This run uses the IHP SG13G2 PDK with a modified .lib file. The gates' delay, capacitance and power values were changed, so the results differ from those of the original IHP SG13G2. The other PDK files (.lef, .gds, wire RC) are unchanged.

`config.mk`:
```
export PLATFORM = ihp-sg13g2
export DESIGN_NAME = muldiv_unit
export DESIGN_NICKNAME = d
export VERILOG_FILES = /design/src/rtl/muldiv_unit.sv
export SDC_FILE = /design/constraint.sdc
export NUM_CORES = 2
export LEC_CHECK = 0
export BUFFER_PORTS_ARGS = -buffer_cell sg13g2_buf_2
export CORE_MARGIN = 20
export CORE_UTILIZATION = 40
export CTS_CLUSTER_SIZE = 6
export DETAILED_ROUTE_END_ITERATION = 6
export LIB_FILES = /design/modified/sg13g2_stdcell_typ_1p20V_25C.lib
export RECOVER_POWER = 100
export SETUP_SLACK_MARGIN = 0.02
export SYNTH_ARGS = -nofsm -noshare
export SYNTH_HDL_FRONTEND = slang
export SYNTH_SLANG_ARGS = --single-unit
```
`constraint.sdc`:
```
create_clock -name clk -period 7.6 [get_ports clk]
set_input_delay 1.52 -clock clk [delete_from_list [all_inputs] [get_ports clk]]
set_output_delay 1.52 -clock clk [all_outputs]
set_load 0.1 [all_outputs]
```
`src/rtl/muldiv_unit.sv`:
```
// muldiv_unit: shared multiply / divide unit for a CPU pipeline.
//   Multiply: full 2*WIDTH-bit product (signed or unsigned), MUL_STAGES-cycle latency.
//   Divide:   radix-2 restoring division on operand magnitudes, one quotient bit per
//             cycle, followed by one sign-correction cycle. A zero divisor takes an
//             early-out path (hi = a, lo = all ones, div_by_zero = 1).
// Ports:
//   clk         rising-edge clock
//   rst         asynchronous active-low reset
//   start       request an operation (sampled only in IDLE)
//   op          0 = multiply, 1 = divide
//   is_signed   1 = two's-complement operands
//   cancel      abort the operation in flight
//   a, b        operands (multiplicand/dividend, multiplier/divisor)
//   busy        high while multiplying or dividing
//   done        one-cycle pulse; hi/lo/div_by_zero valid in that cycle
//   hi, lo      product upper/lower half, or remainder/quotient
//   div_by_zero qualifies the current result: last divide had b = 0
module muldiv_unit #(
    parameter int WIDTH      = 32,
    parameter int MUL_STAGES = 2
) (
    input  logic             clk,
    input  logic             rst,
    input  logic             start,
    input  logic             op,
    input  logic             is_signed,
    input  logic             cancel,
    input  logic [WIDTH-1:0] a,
    input  logic [WIDTH-1:0] b,
    output logic             busy,
    output logic             done,
    output logic [WIDTH-1:0] hi,
    output logic [WIDTH-1:0] lo,
    output logic             div_by_zero
);

    typedef enum logic [1:0] {IDLE, MUL, DIV, DONE} state_t;

    localparam int CW = $clog2(WIDTH + 2);
    // Registered multiply stages before the result registers; the result
    // registers themselves form the final stage.
    localparam int PD = (MUL_STAGES > 1) ? MUL_STAGES - 1 : 1;

    state_t state_q, state_d;

    logic [WIDTH-1:0]   a_q, b_q;
    logic               sgn_q;
    logic [WIDTH-1:0]   dvs_q;      // divisor magnitude
    logic [WIDTH-1:0]   quo_q;      // dividend magnitude shifting out, quotient shifting in
    logic [WIDTH-1:0]   rem_q;      // partial remainder
    logic [CW-1:0]      cnt_q;
    logic [2*WIDTH-1:0] pipe_q [PD];
    logic [WIDTH-1:0]   hi_q, lo_q;
    logic               dbz_q;

    logic               accept;
    logic               div_step;
    logic               res_we;
    logic [WIDTH-1:0]   res_hi, res_lo;
    logic               res_dbz;

    logic               a_neg, b_neg;
    logic [2*WIDTH-1:0] a_ext, b_ext, prod_c, mul_res;
    logic [WIDTH:0]     shift_c, trial_c;
    logic [WIDTH-1:0]   q_fix, r_fix;
    logic [WIDTH-1:0]   a_mag_in, b_mag_in;

    assign accept = (state_q == IDLE) && start && !cancel;

    assign a_mag_in = (is_signed && a[WIDTH-1]) ? -a : a;
    assign b_mag_in = (is_signed && b[WIDTH-1]) ? -b : b;

    // ---------------- multiply datapath ----------------
    assign a_neg  = sgn_q & a_q[WIDTH-1];
    assign b_neg  = sgn_q & b_q[WIDTH-1];
    assign a_ext  = {{WIDTH{a_neg}}, a_q};
    assign b_ext  = {{WIDTH{b_neg}}, b_q};
    assign prod_c = a_ext * b_ext;

    generate
        if (MUL_STAGES == 1) begin : g_mul_direct
            assign mul_res = prod_c;
        end else begin : g_mul_piped
            assign mul_res = pipe_q[PD-1];
        end
    endgenerate

    always_ff @(posedge clk or negedge rst) begin
        if (!rst) begin
            for (int unsigned i = 0; i < PD; i++) pipe_q[i] <= '0;
        end else begin
            pipe_q[0] <= prod_c;
            for (int unsigned i = 1; i < PD; i++) pipe_q[i] <= pipe_q[i-1];
        end
    end

    // ---------------- divide datapath ----------------
    assign shift_c = {rem_q, quo_q[WIDTH-1]};
    assign trial_c = shift_c - {1'b0, dvs_q};
    assign q_fix   = (sgn_q && (a_q[WIDTH-1] ^ b_q[WIDTH-1])) ? -quo_q : quo_q;
    assign r_fix   = (sgn_q && a_q[WIDTH-1]) ? -rem_q : rem_q;

    // ---------------- FSM ----------------
    always_ff @(posedge clk or negedge rst) begin
        if (!rst) state_q <= IDLE;
        else      state_q <= state_d;
    end

    always_comb begin
        state_d  = state_q;
        busy     = 1'b0;
        done     = 1'b0;
        div_step = 1'b0;
        res_we   = 1'b0;
        res_hi   = hi_q;
        res_lo   = lo_q;
        res_dbz  = 1'b0;
        unique case (state_q)
            IDLE: begin
                if (accept) state_d = op ? DIV : MUL;
            end
            MUL: begin
                busy = 1'b1;
                if (cancel) begin
                    state_d = IDLE;
                end else if (cnt_q == CW'(MUL_STAGES - 1)) begin
                    state_d = DONE;
                    res_we  = 1'b1;
                    res_hi  = mul_res[2*WIDTH-1:WIDTH];
                    res_lo  = mul_res[WIDTH-1:0];
                end
            end
            DIV: begin
                busy = 1'b1;
                if (cancel) begin
                    state_d = IDLE;
                end else if (b_q == '0) begin
                    state_d = DONE;
                    res_we  = 1'b1;
                    res_hi  = a_q;
                    res_lo  = '1;
                    res_dbz = 1'b1;
                end else if (cnt_q == CW'(WIDTH)) begin
                    // sign-correction cycle after the last quotient bit
                    state_d = DONE;
                    res_we  = 1'b1;
                    res_hi  = r_fix;
                    res_lo  = q_fix;
                end else begin
                    div_step = 1'b1;
                end
            end
            DONE: begin
                done    = 1'b1;
                state_d = IDLE;
            end
            default: state_d = IDLE;
        endcase
    end

    always_ff @(posedge clk or negedge rst) begin
        if (!rst) begin
            a_q   <= '0;
            b_q   <= '0;
            sgn_q <= 1'b0;
            dvs_q <= '0;
            quo_q <= '0;
            rem_q <= '0;
            cnt_q <= '0;
        end else if (accept) begin
            a_q   <= a;
            b_q   <= b;
            sgn_q <= is_signed;
            dvs_q <= b_mag_in;
            quo_q <= a_mag_in;
            rem_q <= '0;
            cnt_q <= '0;
        end else if (busy) begin
            cnt_q <= cnt_q + CW'(1);
            if (div_step) begin
                if (!trial_c[WIDTH]) begin
                    rem_q <= trial_c[WIDTH-1:0];
                    quo_q <= {quo_q[WIDTH-2:0], 1'b1};
                end else begin
                    rem_q <= shift_c[WIDTH-1:0];
                    quo_q <= {quo_q[WIDTH-2:0], 1'b0};
                end
            end
        end
    end

    always_ff @(posedge clk or negedge rst) begin
        if (!rst) begin
            hi_q  <= '0;
            lo_q  <= '0;
            dbz_q <= 1'b0;
        end else if (res_we) begin
            hi_q  <= res_hi;
            lo_q  <= res_lo;
            dbz_q <= res_dbz;
        end
    end

    assign hi          = hi_q;
    assign lo          = lo_q;
    assign div_by_zero = dbz_q;

endmodule

```
`ihp-sg13g2_excerpts/config.mk`:
```
# From ihp-sg13g2/config.mk (excerpt)
# A value set with ?= is a default, which the design's own settings replace.
export DONT_USE_CELLS += \
sg13g2_lgcp_1 \
sg13g2_sighold \
sg13g2_slgcp_1 \
sg13g2_dfrbp_2
export IO_PLACER_V ?= Metal2
export IO_PLACER_H ?= Metal3
export MIN_ROUTING_LAYER    ?= Metal2
export MAX_ROUTING_LAYER    ?= Metal5
```
`ihp-sg13g2_excerpts/tech.lef`:
```
# From ihp-sg13g2/lef/sg13g2_tech.lef (excerpt)
LAYER Metal2
  TYPE ROUTING ;
  DIRECTION VERTICAL ;
  PITCH 0.48 ;
  WIDTH 0.20 ;
END Metal2
LAYER Metal3
  TYPE ROUTING ;
  DIRECTION HORIZONTAL ;
  PITCH 0.42 ;
  WIDTH 0.20 ;
END Metal3
LAYER Metal4
  TYPE ROUTING ;
  DIRECTION VERTICAL ;
  PITCH 0.48 ;
  WIDTH 0.20 ;
END Metal4
LAYER Metal5
  TYPE ROUTING ;
  DIRECTION HORIZONTAL ;
  PITCH 0.42 ;
  WIDTH 0.20 ;
END Metal5
# From ihp-sg13g2/lef/sg13g2_stdcell.lef (excerpt)
SITE CoreSite
  CLASS CORE ;
  SIZE 0.48 BY 3.78 ;
END CoreSite
```
`ihp-sg13g2_excerpts/setRC.tcl`:
```
# From ihp-sg13g2/setRC.tcl (excerpt)
# kohm/um and pF/um, for estimates until the routed wires are extracted.
set_layer_rc -layer Metal2 -resistance 2.53519E-03 -capacitance 1.69121E-04
set_layer_rc -layer Metal3 -resistance 1.54329E-03 -capacitance 1.82832E-04
set_layer_rc -layer Metal4 -resistance 6.31424E-04 -capacitance 1.66454E-04
set_layer_rc -layer Metal5 -resistance 6.84051E-04 -capacitance 8.57431E-05
set_wire_rc -signal -resistance 2.07259E-03 -capacitance 1.73072E-04
set_wire_rc -clock -resistance 2.48603E-03 -capacitance 1.44812E-04
```
`ihp-sg13g2_excerpts/modified/cells.lib`:
```
/* Modified .lib (not the original IHP SG13G2 values) */
/* An excerpt, not the whole library; the values are the modified ones that the flow read. It holds,
   for a selection of cell families, the type with the most total area after synthesis. Some cells
   of the worst setup path after synthesis are included. Some of that path's arcs have their delay
   table, with only the index points near the path's slews and loads. Where several tables fit an
   arc's edges, the slowest sets its delay; tables that set no delay on this path are left out. The
   other tables are samples, cut to their first index points. Everything else is left out. */
/* /design/modified/sg13g2_stdcell_typ_1p20V_25C.lib (modified) */
library (sg13g2_stdcell_typ_1p20V_25C) {
  delay_model : table_lookup;
  capacitive_load_unit (1,pf);
  leakage_power_unit : "1pW";
  time_unit : "1ns";
  voltage_unit : "1V";
  input_threshold_pct_fall : 50;
  input_threshold_pct_rise : 50;
  nom_voltage : 1.2;
  output_threshold_pct_fall : 50;
  output_threshold_pct_rise : 50;
  slew_lower_threshold_pct_fall : 20;
  slew_lower_threshold_pct_rise : 20;
  slew_upper_threshold_pct_fall : 80;
  slew_upper_threshold_pct_rise : 80;
  power_lut_template (POWER_7x7ds1) {
    variable_1 : input_transition_time;
    variable_2 : total_output_net_capacitance;
  }
  lu_table_template (TIMING_DELAY_7x7ds1) {
    variable_1 : input_net_transition;
    variable_2 : total_output_net_capacitance;
  }
  power_lut_template (passive_POWER_7x1ds1) {
    variable_1 : input_transition_time;
  }
  cell (sg13g2_a21o_2) {
    area : 14.5152;
    pin (X) {
      direction : "output";
      function : "((A1*A2)+B1)";
      timing () {
        related_pin : "A2";
        timing_sense : positive_unate;
        timing_type : combinational;
        when : "!B1";
        cell_rise (TIMING_DELAY_7x7ds1) {
          index_1 ("0.0186, 0.0966, 0.174");
          index_2 ("0.001, 0.0468");
          values ( \
            "0.121601, 0.226012", \
            "0.167611, 0.27283", \
            "0.202125, 0.309235" \
          );
        }
      }
    }
    pin (A1) {
      direction : "input";
      capacitance : 0.00310164;
    }
    pin (A2) {
      direction : "input";
      capacitance : 0.00309485;
    }
    pin (B1) {
      direction : "input";
      capacitance : 0.00294093;
    }
  }
  cell (sg13g2_a21oi_1) {
    area : 9.072;
    cell_leakage_power : 44.646;
    pin (Y) {
      direction : "output";
      function : "!((A1*A2)+B1)";
    }
    pin (A1) {
      direction : "input";
      capacitance : 0.00322489;
    }
    pin (A2) {
      direction : "input";
      capacitance : 0.00326295;
    }
    pin (B1) {
      direction : "input";
      capacitance : 0.00307977;
    }
  }
  cell (sg13g2_and2_1) {
    area : 9.072;
    cell_leakage_power : 70.1811;
    pin (X) {
      direction : "output";
      function : "(A*B)";
      timing () {
        related_pin : "A";
        timing_sense : positive_unate;
        timing_type : combinational;
        cell_rise (TIMING_DELAY_7x7ds1) {
          index_1 ("0.0186, 0.0966");
          index_2 ("0.001, 0.0234");
          values ( \
            "0.0669605, 0.136433", \
            "0.0994721, 0.169927" \
          );
        }
      }
    }
    pin (A) {
      direction : "input";
      capacitance : 0.00302565;
    }
    pin (B) {
      direction : "input";
      capacitance : 0.00301798;
    }
  }
  cell (sg13g2_buf_1) {
    area : 7.2576;
    cell_leakage_power : 68.3965;
    pin (X) {
      direction : "output";
      function : "A";
    }
    pin (A) {
      direction : "input";
      capacitance : 0.00201442;
    }
  }
  cell (sg13g2_buf_8) {
    area : 23.5872;
    pin (X) {
      direction : "output";
      function : "A";
      timing () {
        related_pin : "A";
        timing_sense : positive_unate;
        timing_type : combinational;
        cell_rise (TIMING_DELAY_7x7ds1) {
          index_1 ("0.0186, 0.0966, 0.174, 0.3294");
          index_2 ("0.001, 0.1872");
          values ( \
            "0.0804534, 0.185344", \
            "0.134897, 0.241481", \
            "0.170317, 0.279729", \
            "0.221535, 0.337373" \
          );
        }
      }
    }
    pin (A) {
      direction : "input";
      capacitance : 0.00762354;
    }
  }
  cell (sg13g2_dfrbpq_1) {
    area : 48.9888;
    cell_leakage_power : 352.256;
    pin (Q) {
      direction : "output";
      function : "IQ";
      timing () {
        related_pin : "CLK";
        timing_sense : non_unate;
        timing_type : rising_edge;
        cell_fall (TIMING_DELAY_7x7ds1) {
          index_1 ("0.0186, 0.0966, 0.174");
          index_2 ("0.001, 0.0234, 0.039");
          values ( \
            "0.141942, 0.192389, 0.224233", \
            "0.176542, 0.227105, 0.259075", \
            "0.199803, 0.250338, 0.282273" \
          );
        }
      }
    }
    pin (CLK) {
      direction : "input";
      capacitance : 0.00265889;
      internal_power () {
        rise_power (passive_POWER_7x1ds1) {
          index_1 ("0.0186, 0.0966, 0.174");
          values ( \
            "0.0108259, 0.0104473, 0.0104732" \
          );
        }
      }
    }
    pin (D) {
      direction : "input";
      capacitance : 0.00136284;
    }
    pin (RESET_B) {
      direction : "input";
      capacitance : 0.00488319;
    }
    ff (IQ,IQN) {
      clear : "RESET_B'";
      clocked_on : "CLK";
      next_state : "D";
    }
  }
  cell (sg13g2_inv_1) {
    area : 5.4432;
    cell_leakage_power : 28.9815;
    pin (Y) {
      direction : "output";
      function : "!(A)";
      timing () {
        related_pin : "A";
        timing_sense : negative_unate;
        timing_type : combinational;
        cell_rise (TIMING_DELAY_7x7ds1) {
          index_1 ("0.0186, 0.0966");
          index_2 ("0.001, 0.0234, 0.039");
          values ( \
            "0.0296132, 0.122252, 0.184517", \
            "0.0573601, 0.183426, 0.248172" \
          );
        }
      }
    }
    pin (A) {
      direction : "input";
      capacitance : 0.00344094;
    }
  }
  cell (sg13g2_mux2_1) {
    area : 18.144;
    cell_leakage_power : 140.413;
    pin (X) {
      direction : "output";
      function : "(!S*A0)+(S*A1)";
      timing () {
        related_pin : "A0";
        timing_sense : positive_unate;
        timing_type : combinational;
        cell_rise (TIMING_DELAY_7x7ds1) {
          index_1 ("0.0186, 0.0966, 0.174");
          index_2 ("0.001, 0.0234");
          values ( \
            "0.0777625, 0.147273", \
            "0.112718, 0.182556", \
            "0.136505, 0.207222" \
          );
        }
      }
    }
    pin (A0) {
      direction : "input";
      capacitance : 0.00358691;
    }
    pin (A1) {
      direction : "input";
      capacitance : 0.00372115;
    }
    pin (S) {
      direction : "input";
      capacitance : 0.0065149;
    }
  }
  cell (sg13g2_nand2_1) {
    area : 7.2576;
    cell_leakage_power : 42.2477;
    pin (Y) {
      direction : "output";
      function : "!(A*B)";
      internal_power () {
        related_pin : "B";
        rise_power (POWER_7x7ds1) {
          index_1 ("0.0186, 0.0966, 0.174");
          index_2 ("0.001, 0.0234, 0.039");
          values ( \
            "0.00214833, 0.00231082, 0.00228364", \
            "0.00198032, 0.00216089, 0.00216662", \
            "0.00210844, 0.00209298, 0.00213385" \
          );
        }
      }
    }
    pin (A) {
      direction : "input";
      capacitance : 0.00357855;
    }
    pin (B) {
      direction : "input";
      capacitance : 0.00369287;
    }
  }
  cell (sg13g2_nand3_1) {
    area : 9.072;
    pin (Y) {
      direction : "output";
      function : "!(A*B*C)";
      timing () {
        related_pin : "A";
        timing_sense : negative_unate;
        timing_type : combinational;
        cell_fall (TIMING_DELAY_7x7ds1) {
          index_1 ("0.0186, 0.0966, 0.174");
          index_2 ("0.001, 0.0234");
          values ( \
            "0.0584264, 0.239723", \
            "0.0923294, 0.288718", \
            "0.113892, 0.335598" \
          );
        }
      }
    }
    pin (A) {
      direction : "input";
      capacitance : 0.00357091;
    }
    pin (B) {
      direction : "input";
      capacitance : 0.00373177;
    }
    pin (C) {
      direction : "input";
      capacitance : 0.00369417;
    }
  }
  cell (sg13g2_nor2_1) {
    area : 7.2576;
    cell_leakage_power : 32.3402;
    pin (Y) {
      direction : "output";
      function : "!(A+B)";
      timing () {
        related_pin : "A";
        timing_sense : negative_unate;
        timing_type : combinational;
        cell_rise (TIMING_DELAY_7x7ds1) {
          index_1 ("0.0186, 0.0966, 0.174");
          index_2 ("0.001, 0.0234, 0.039");
          values ( \
            "0.0625024, 0.257646, 0.391417", \
            "0.0977598, 0.30402, 0.43824", \
            "0.116917, 0.344482, 0.480415" \
          );
        }
      }
    }
    pin (A) {
      direction : "input";
      capacitance : 0.00364882;
    }
    pin (B) {
      direction : "input";
      capacitance : 0.00350287;
    }
  }
  cell (sg13g2_o21ai_1) {
    area : 9.072;
    cell_leakage_power : 49.3896;
    pin (Y) {
      direction : "output";
      function : "!((A1+A2)*B1)";
      timing () {
        related_pin : "A1";
        timing_sense : negative_unate;
        timing_type : combinational;
        cell_rise (TIMING_DELAY_7x7ds1) {
          index_1 ("0.0186, 0.0966, 0.174");
          index_2 ("0.001, 0.0234");
          values ( \
            "0.0862255, 0.288479", \
            "0.122999, 0.330281", \
            "0.14691, 0.366057" \
          );
        }
      }
    }
    pin (A1) {
      direction : "input";
      capacitance : 0.00370871;
    }
    pin (A2) {
      direction : "input";
      capacitance : 0.00367466;
    }
    pin (B1) {
      direction : "input";
      capacitance : 0.00353059;
    }
  }
  cell (sg13g2_or2_1) {
    area : 9.072;
    cell_leakage_power : 56.2985;
    pin (X) {
      direction : "output";
      function : "(A+B)";
      timing () {
        related_pin : "B";
        timing_sense : positive_unate;
        timing_type : combinational;
        cell_rise (TIMING_DELAY_7x7ds1) {
          index_1 ("0.0186, 0.0966");
          index_2 ("0.001, 0.0234, 0.039");
          values ( \
            "0.0772422, 0.174368, 0.238489", \
            "0.12782, 0.225977, 0.290315" \
          );
        }
      }
    }
    pin (A) {
      direction : "input";
      capacitance : 0.00311063;
    }
    pin (B) {
      direction : "input";
      capacitance : 0.00289437;
    }
  }
  cell (sg13g2_xnor2_1) {
    area : 14.5152;
    cell_leakage_power : 144.128;
    pin (Y) {
      direction : "output";
      function : "!(A^B)";
      timing () {
        related_pin : "A";
        timing_sense : positive_unate;
        timing_type : combinational;
        when : "B";
        cell_rise (TIMING_DELAY_7x7ds1) {
          index_1 ("0.0966, 0.174, 0.3294");
          index_2 ("0.001, 0.0234");
          values ( \
            "0.139239, 0.23165", \
            "0.167641, 0.26154", \
            "0.20869, 0.305556" \
          );
        }
      }
      internal_power () {
        related_pin : "B";
        rise_power (POWER_7x7ds1) {
          index_1 ("0.0186, 0.0966");
          index_2 ("0.001, 0.0234");
          values ( \
            "0.00723874, 0.00720866", \
            "0.0069319, 0.00707536" \
          );
        }
      }
    }
    pin (A) {
      direction : "input";
      capacitance : 0.00567801;
    }
    pin (B) {
      direction : "input";
      capacitance : 0.00513919;
    }
  }
}
```
(results with the modified .lib)
# ---- The excerpt's cells in the synthesized netlist
# cell_type count area_um2
set synth_cells_by_type {}
lappend synth_cells_by_type {xnor2_1 1788 25953.2}
lappend synth_cells_by_type {dfrbpq_1 297 14549.7}
lappend synth_cells_by_type {nand2_1 1858 13484.6}
lappend synth_cells_by_type {o21ai_1 1210 10977.1}
lappend synth_cells_by_type {a21oi_1 706 6404.8}
lappend synth_cells_by_type {nor2_1 788 5719.0}
lappend synth_cells_by_type {buf_1 741 5377.9}
lappend synth_cells_by_type {buf_8 183 4316.5}
lappend synth_cells_by_type {and2_1 314 2848.6}
lappend synth_cells_by_type {nand3_1 247 2240.8}
lappend synth_cells_by_type {mux2_1 116 2104.7}
lappend synth_cells_by_type {or2_1 219 1986.8}
lappend synth_cells_by_type {inv_1 276 1502.3}
lappend synth_cells_by_type {a21o_2 1 14.5}
lappend synth_cells_by_type {{other types (27)} 3013 37252.8}
lappend synth_cells_by_type {total 11757 134733.3}

# ---- Worst setup path after synthesis, arc by arc
# OpenSTA, ideal clock, no wires.
dict set report synth_launch {
  path_kind {reg-to-reg}
  launch_clk_at_ns 0.0000
}
# cell_type pins edge_in_out input_slew_ns load_cap_pF cell_delay_ns
set synth_path_arcs {}
lappend synth_path_arcs {dfrbpq_1 CLK->Q rise->fall 0.0000 0.0075 0.1483}
lappend synth_path_arcs {buf_8 A->X fall->fall 0.0305 0.0185 0.1078}
lappend synth_path_arcs {buf_16 A->X fall->fall 0.0330 0.0458 0.1123}
lappend synth_path_arcs {nand2_2 B->Y fall->rise 0.0360 0.0059 0.0498}
lappend synth_path_arcs {xor2_1 A->X rise->rise 0.0380 0.0104 0.1839}
lappend synth_path_arcs {xnor2_1 B->Y rise->rise 0.1536 0.0168 0.2629}
lappend synth_path_arcs {xnor2_1 A->Y rise->rise 0.2408 0.0052 0.2030}
lappend synth_path_arcs {xnor2_1 B->Y rise->rise 0.1284 0.0131 0.2178}
lappend synth_path_arcs {xor2_1 A->X rise->rise 0.2093 0.0078 0.2437}
lappend synth_path_arcs {buf_8 A->X rise->rise 0.1441 0.0371 0.1776}
lappend synth_path_arcs {or2_1 B->X rise->rise 0.0537 0.0020 0.1045}
lappend synth_path_arcs {buf_1 A->X rise->rise 0.0340 0.0132 0.1325}
lappend synth_path_arcs {{(+27 left out)} -- -- -- -- --}
lappend synth_path_arcs {a21oi_2 A1->Y rise->fall 0.2152 0.0138 0.1703}
lappend synth_path_arcs {o21ai_1 A1->Y fall->rise 0.1220 0.0029 0.1488}
lappend synth_path_arcs {a21o_1 A1->X rise->rise 0.1042 0.0031 0.1699}
lappend synth_path_arcs {a21o_2 A2->X rise->rise 0.0414 0.0078 0.1505}
lappend synth_path_arcs {buf_8 A->X rise->rise 0.0491 0.0166 0.1106}
lappend synth_path_arcs {a21oi_2 A2->Y rise->fall 0.0336 0.0036 0.0698}
lappend synth_path_arcs {o21ai_1 A1->Y fall->rise 0.0594 0.0072 0.1626}
lappend synth_path_arcs {nand3_1 A->Y rise->fall 0.1464 0.0064 0.1575}
lappend synth_path_arcs {a21oi_2 A2->Y fall->rise 0.1284 0.0074 0.1423}
lappend synth_path_arcs {o21ai_1 A1->Y rise->fall 0.0894 0.0064 0.1232}
lappend synth_path_arcs {a21oi_2 A2->Y fall->rise 0.0818 0.0052 0.1160}
lappend synth_path_arcs {xnor2_1 B->Y rise->rise 0.0898 0.0014 0.1321}
dict set report synth_capture {
  t_arrival_ns 7.6734
  required_time_ns 7.4778
  setup_slack_ns -0.1956
}

(results with the modified .lib)
==> impl_metrics.env <==
export IMPL_outcome="complete, but fails checks"
export IMPL_violations="setup timing"
export IMPL_final_seq_area_um2=14600
export IMPL_drive_gt1_share_pct=8.04
export IMPL_finalMaxSlewViolations=0
export IMPL_num_fill_cells=20700
export IMPL_slowest_stage="xor2_1"
export IMPL_multi_input_area_um2=103000
export IMPL_antenna_left=0
export IMPL_ys_ff_latch=297
export IMPL_grt_pass1_vias=82000
export IMPL_postSynthCellCount=11800
export IMPL_min_period_over_period_pct=116
export IMPL_cp_max_fo=5
export IMPL_reg2regPathDepth=49
export IMPL_routedWlPerCell_um=23.9
export IMPL_synth_cell_types=41
export IMPL_place_hpwl_mm=309
export IMPL_fmax_mhz=113
export IMPL_finClkSkew_ns=0.0248
export IMPL_via_per_inst=5.82
export IMPL_coreArea_um2=333000
export IMPL_finalSetupViolations=23
export IMPL_htreeDepth=3
export IMPL_vias=89400
export IMPL_initial_core_util_pct=40.4
export IMPL_ys_seq_area_share_pct=10.8
export IMPL_drcViolationCount=0
export IMPL_maxSlewHeadroom_pct=59.8
export IMPL_ys_warn_count=1
export IMPL_drv_fanout=0
export IMPL_gr_usage_all_layers_pct=11.7
export IMPL_final_common_cell="buf_1"
export IMPL_die_w_um=620
export IMPL_finalNetCount=15400
export IMPL_dieArea_um2=385000
export IMPL_num_rows=152
export IMPL_instances_no_fill=15400
export IMPL_arrival_ns=9.16
export IMPL_grt_max_degree=9
export IMPL_io_pin_count=137
export IMPL_worstMarginPinSlew_ns=1.01
export IMPL_grt_setup_unrepaired="yes"
export IMPL_cts_root_buf="buf_16"
export IMPL_crit_path_frequent_cell="o21ai_1"
export IMPL_syn_nets=11800
export IMPL_diodes=0
export IMPL_required_ns=7.92
export IMPL_firstDrtPassIters=5
export IMPL_period_needed_ns=8.84
export IMPL_slowest_delay_ns=0.28
export IMPL_grt_first_pass_wirelength_mm=551
export IMPL_area_growth_syn_to_layout_pct=22.7
export IMPL_num_tap_cells=0
export IMPL_port_buffers=136
export IMPL_startpoint_type="register"
export IMPL_synth_area_um2=135000
export IMPL_gp_congestion=0.534
export IMPL_critical_path_class="register to register"
export IMPL_antenna_found_initial=8
export IMPL_crit_cells=49
export IMPL_place_inst=14800
export IMPL_synth_top_flop_cell="dfrbpq_1"
export IMPL_overflow=0
export IMPL_cp_num_buf_inv=13
export IMPL_clk_latency_ns=0.45
export IMPL_clkTransAtPathRegs_ns=0.04
export IMPL_hold_viol_final=0
export IMPL_fin_ws_ns=-1.24
export IMPL_fp_dieH_um=620
export IMPL_syn_mean_instance_area_um2=11.5
export IMPL_mostFrequentLayoutCells="buf_1 (4060), nand2_1 (1824), xnor2_1 (1788)"
export IMPL_cts_sinks=297
export IMPL_crit_path_end_kind="register"
export IMPL_drt_initial_drc_count=5810
export IMPL_min_path_type="register to register"
export IMPL_maxCapViolations=0
export IMPL_clockBufferDepth=3
export IMPL_cts_buffers=59
export IMPL_cts_tree="done"
export IMPL_holdPathStages=2
export IMPL_crit_family="compound AO/OA/AOI/OAI gates"
export IMPL_wl_mm=368
-- Yosys cell counts, drive strengths merged, types with 235 or more instances --
master,n,area [µm²]
nand2,1878,13700
xnor2,1788,26000
buf,1392,16400
o21ai,1210,11000
nor2,804,5890
a21oi,721,6620
xor2,615,8930
a21o,316,4020
and2,314,2850
a22oi,300,3250
dfrbpq,297,14500
inv,277,1510
nand4,258,2810
nand3,247,2240
nand2b,235,2140
-- metal layers --
metal / track usage [%] / vias up / share of wire (%) / wire length [µm]
Metal5: 0.0478 / - / 0.14 / 514
Metal4: 1.23 / 57 / 8.7 / 31900
Metal3: 18.6 / 3521 / 43 / 157000
Metal2: 28.1 / 39800 / 49 / 178000
Metal1: - / 46000 / - / -
-- cell families (layout without fill, tap and decap cells) --
logic type / count (synthesis) / after routing / synth area share, %
compound gates: 2664 / 2664 / 19.7
xor+xnor: 2403 / 2403 / 25.9
buf+inv: 1669 / 5265 / 13.3
flops: 297 / 297 / 10.8
mux: 116 / 116 / 1.56
simple gates: 4608 / 4608 / 28.7
-- final cells by class --
cell class / count / area share [%]
multi-input combinational: 9791 / 62.5
timing repair buffer: 4922 / 26.0
sequential: 297 / 8.83
clock buffer: 66 / 1.80
inverter: 277 / 0.915
-- metrics by stage --
step	cell area, µm²	util, %	setup slack, ns	hold WS, ns	setup TNS [ns]
floorplan	135000	-	-0.0618	0.278	-0.0618
global placement	155000	46.6	-1.87	0.285	-30.71
detailed placement	155000	46.6	-1.95	0.289	-39.35
CTS	164000	49.1	-0.816	0.298	-7.17
global route	165000	49.6	-1.79	0.316	-37.58
finish	165000	49.6	-1.24	0.296	-10.22
-- state kept, by name (all words and copies together) (netlist names) --
register and cells:
sgn_q 1, dvs_q 31, cnt_q 6, mul_res 64
lo 32, state_q 2, a_q 32, b_q 32
quo_q 32, hi 32, div_by_zero 1, rem_q 32
-- worst register-to-register path: cells and delay by family, from the launching register on --
family / cells / stage delay [ns]
DFF: 1 / 0.24
xor gates and xnor gates: 7 / 1.31
AOI/OAI and AO/OA: 19 / 2.89
buffers and inverters: 13 / 2.47
and+or+nand+nor: 10 / 1.79
-- what timing repair did --
action	CTS	global route
endpoints found under the hold margin	0	0
setup buffers	434	177
hold buffers	0	0
setup endpoints to repair	54	69
pin swaps	399	284
gates resized for setup	473	181
-- worst paths after layout --
| path | to | slack (ns) | startpoint |
|---|---|---|---|
| min in group asynchronous | mul_res[15] | 1.47 | rst |
| max in group asynchronous | mul_res[62] | 4.02 | rst |
| worst max-delay path | mul_res[63] | -1.24 | a_q[4] |
| worst min-delay path | hi[27] | 0.30 | hi[27] |
| worst min register to register | hi[27] | 0.30 | hi[27] |
| worst max register to register | mul_res[63] | -1.24 | a_q[4] |
Power is not shown: default switching activity piles up to over one toggle a cycle in this logic, so the estimate is an artifact.
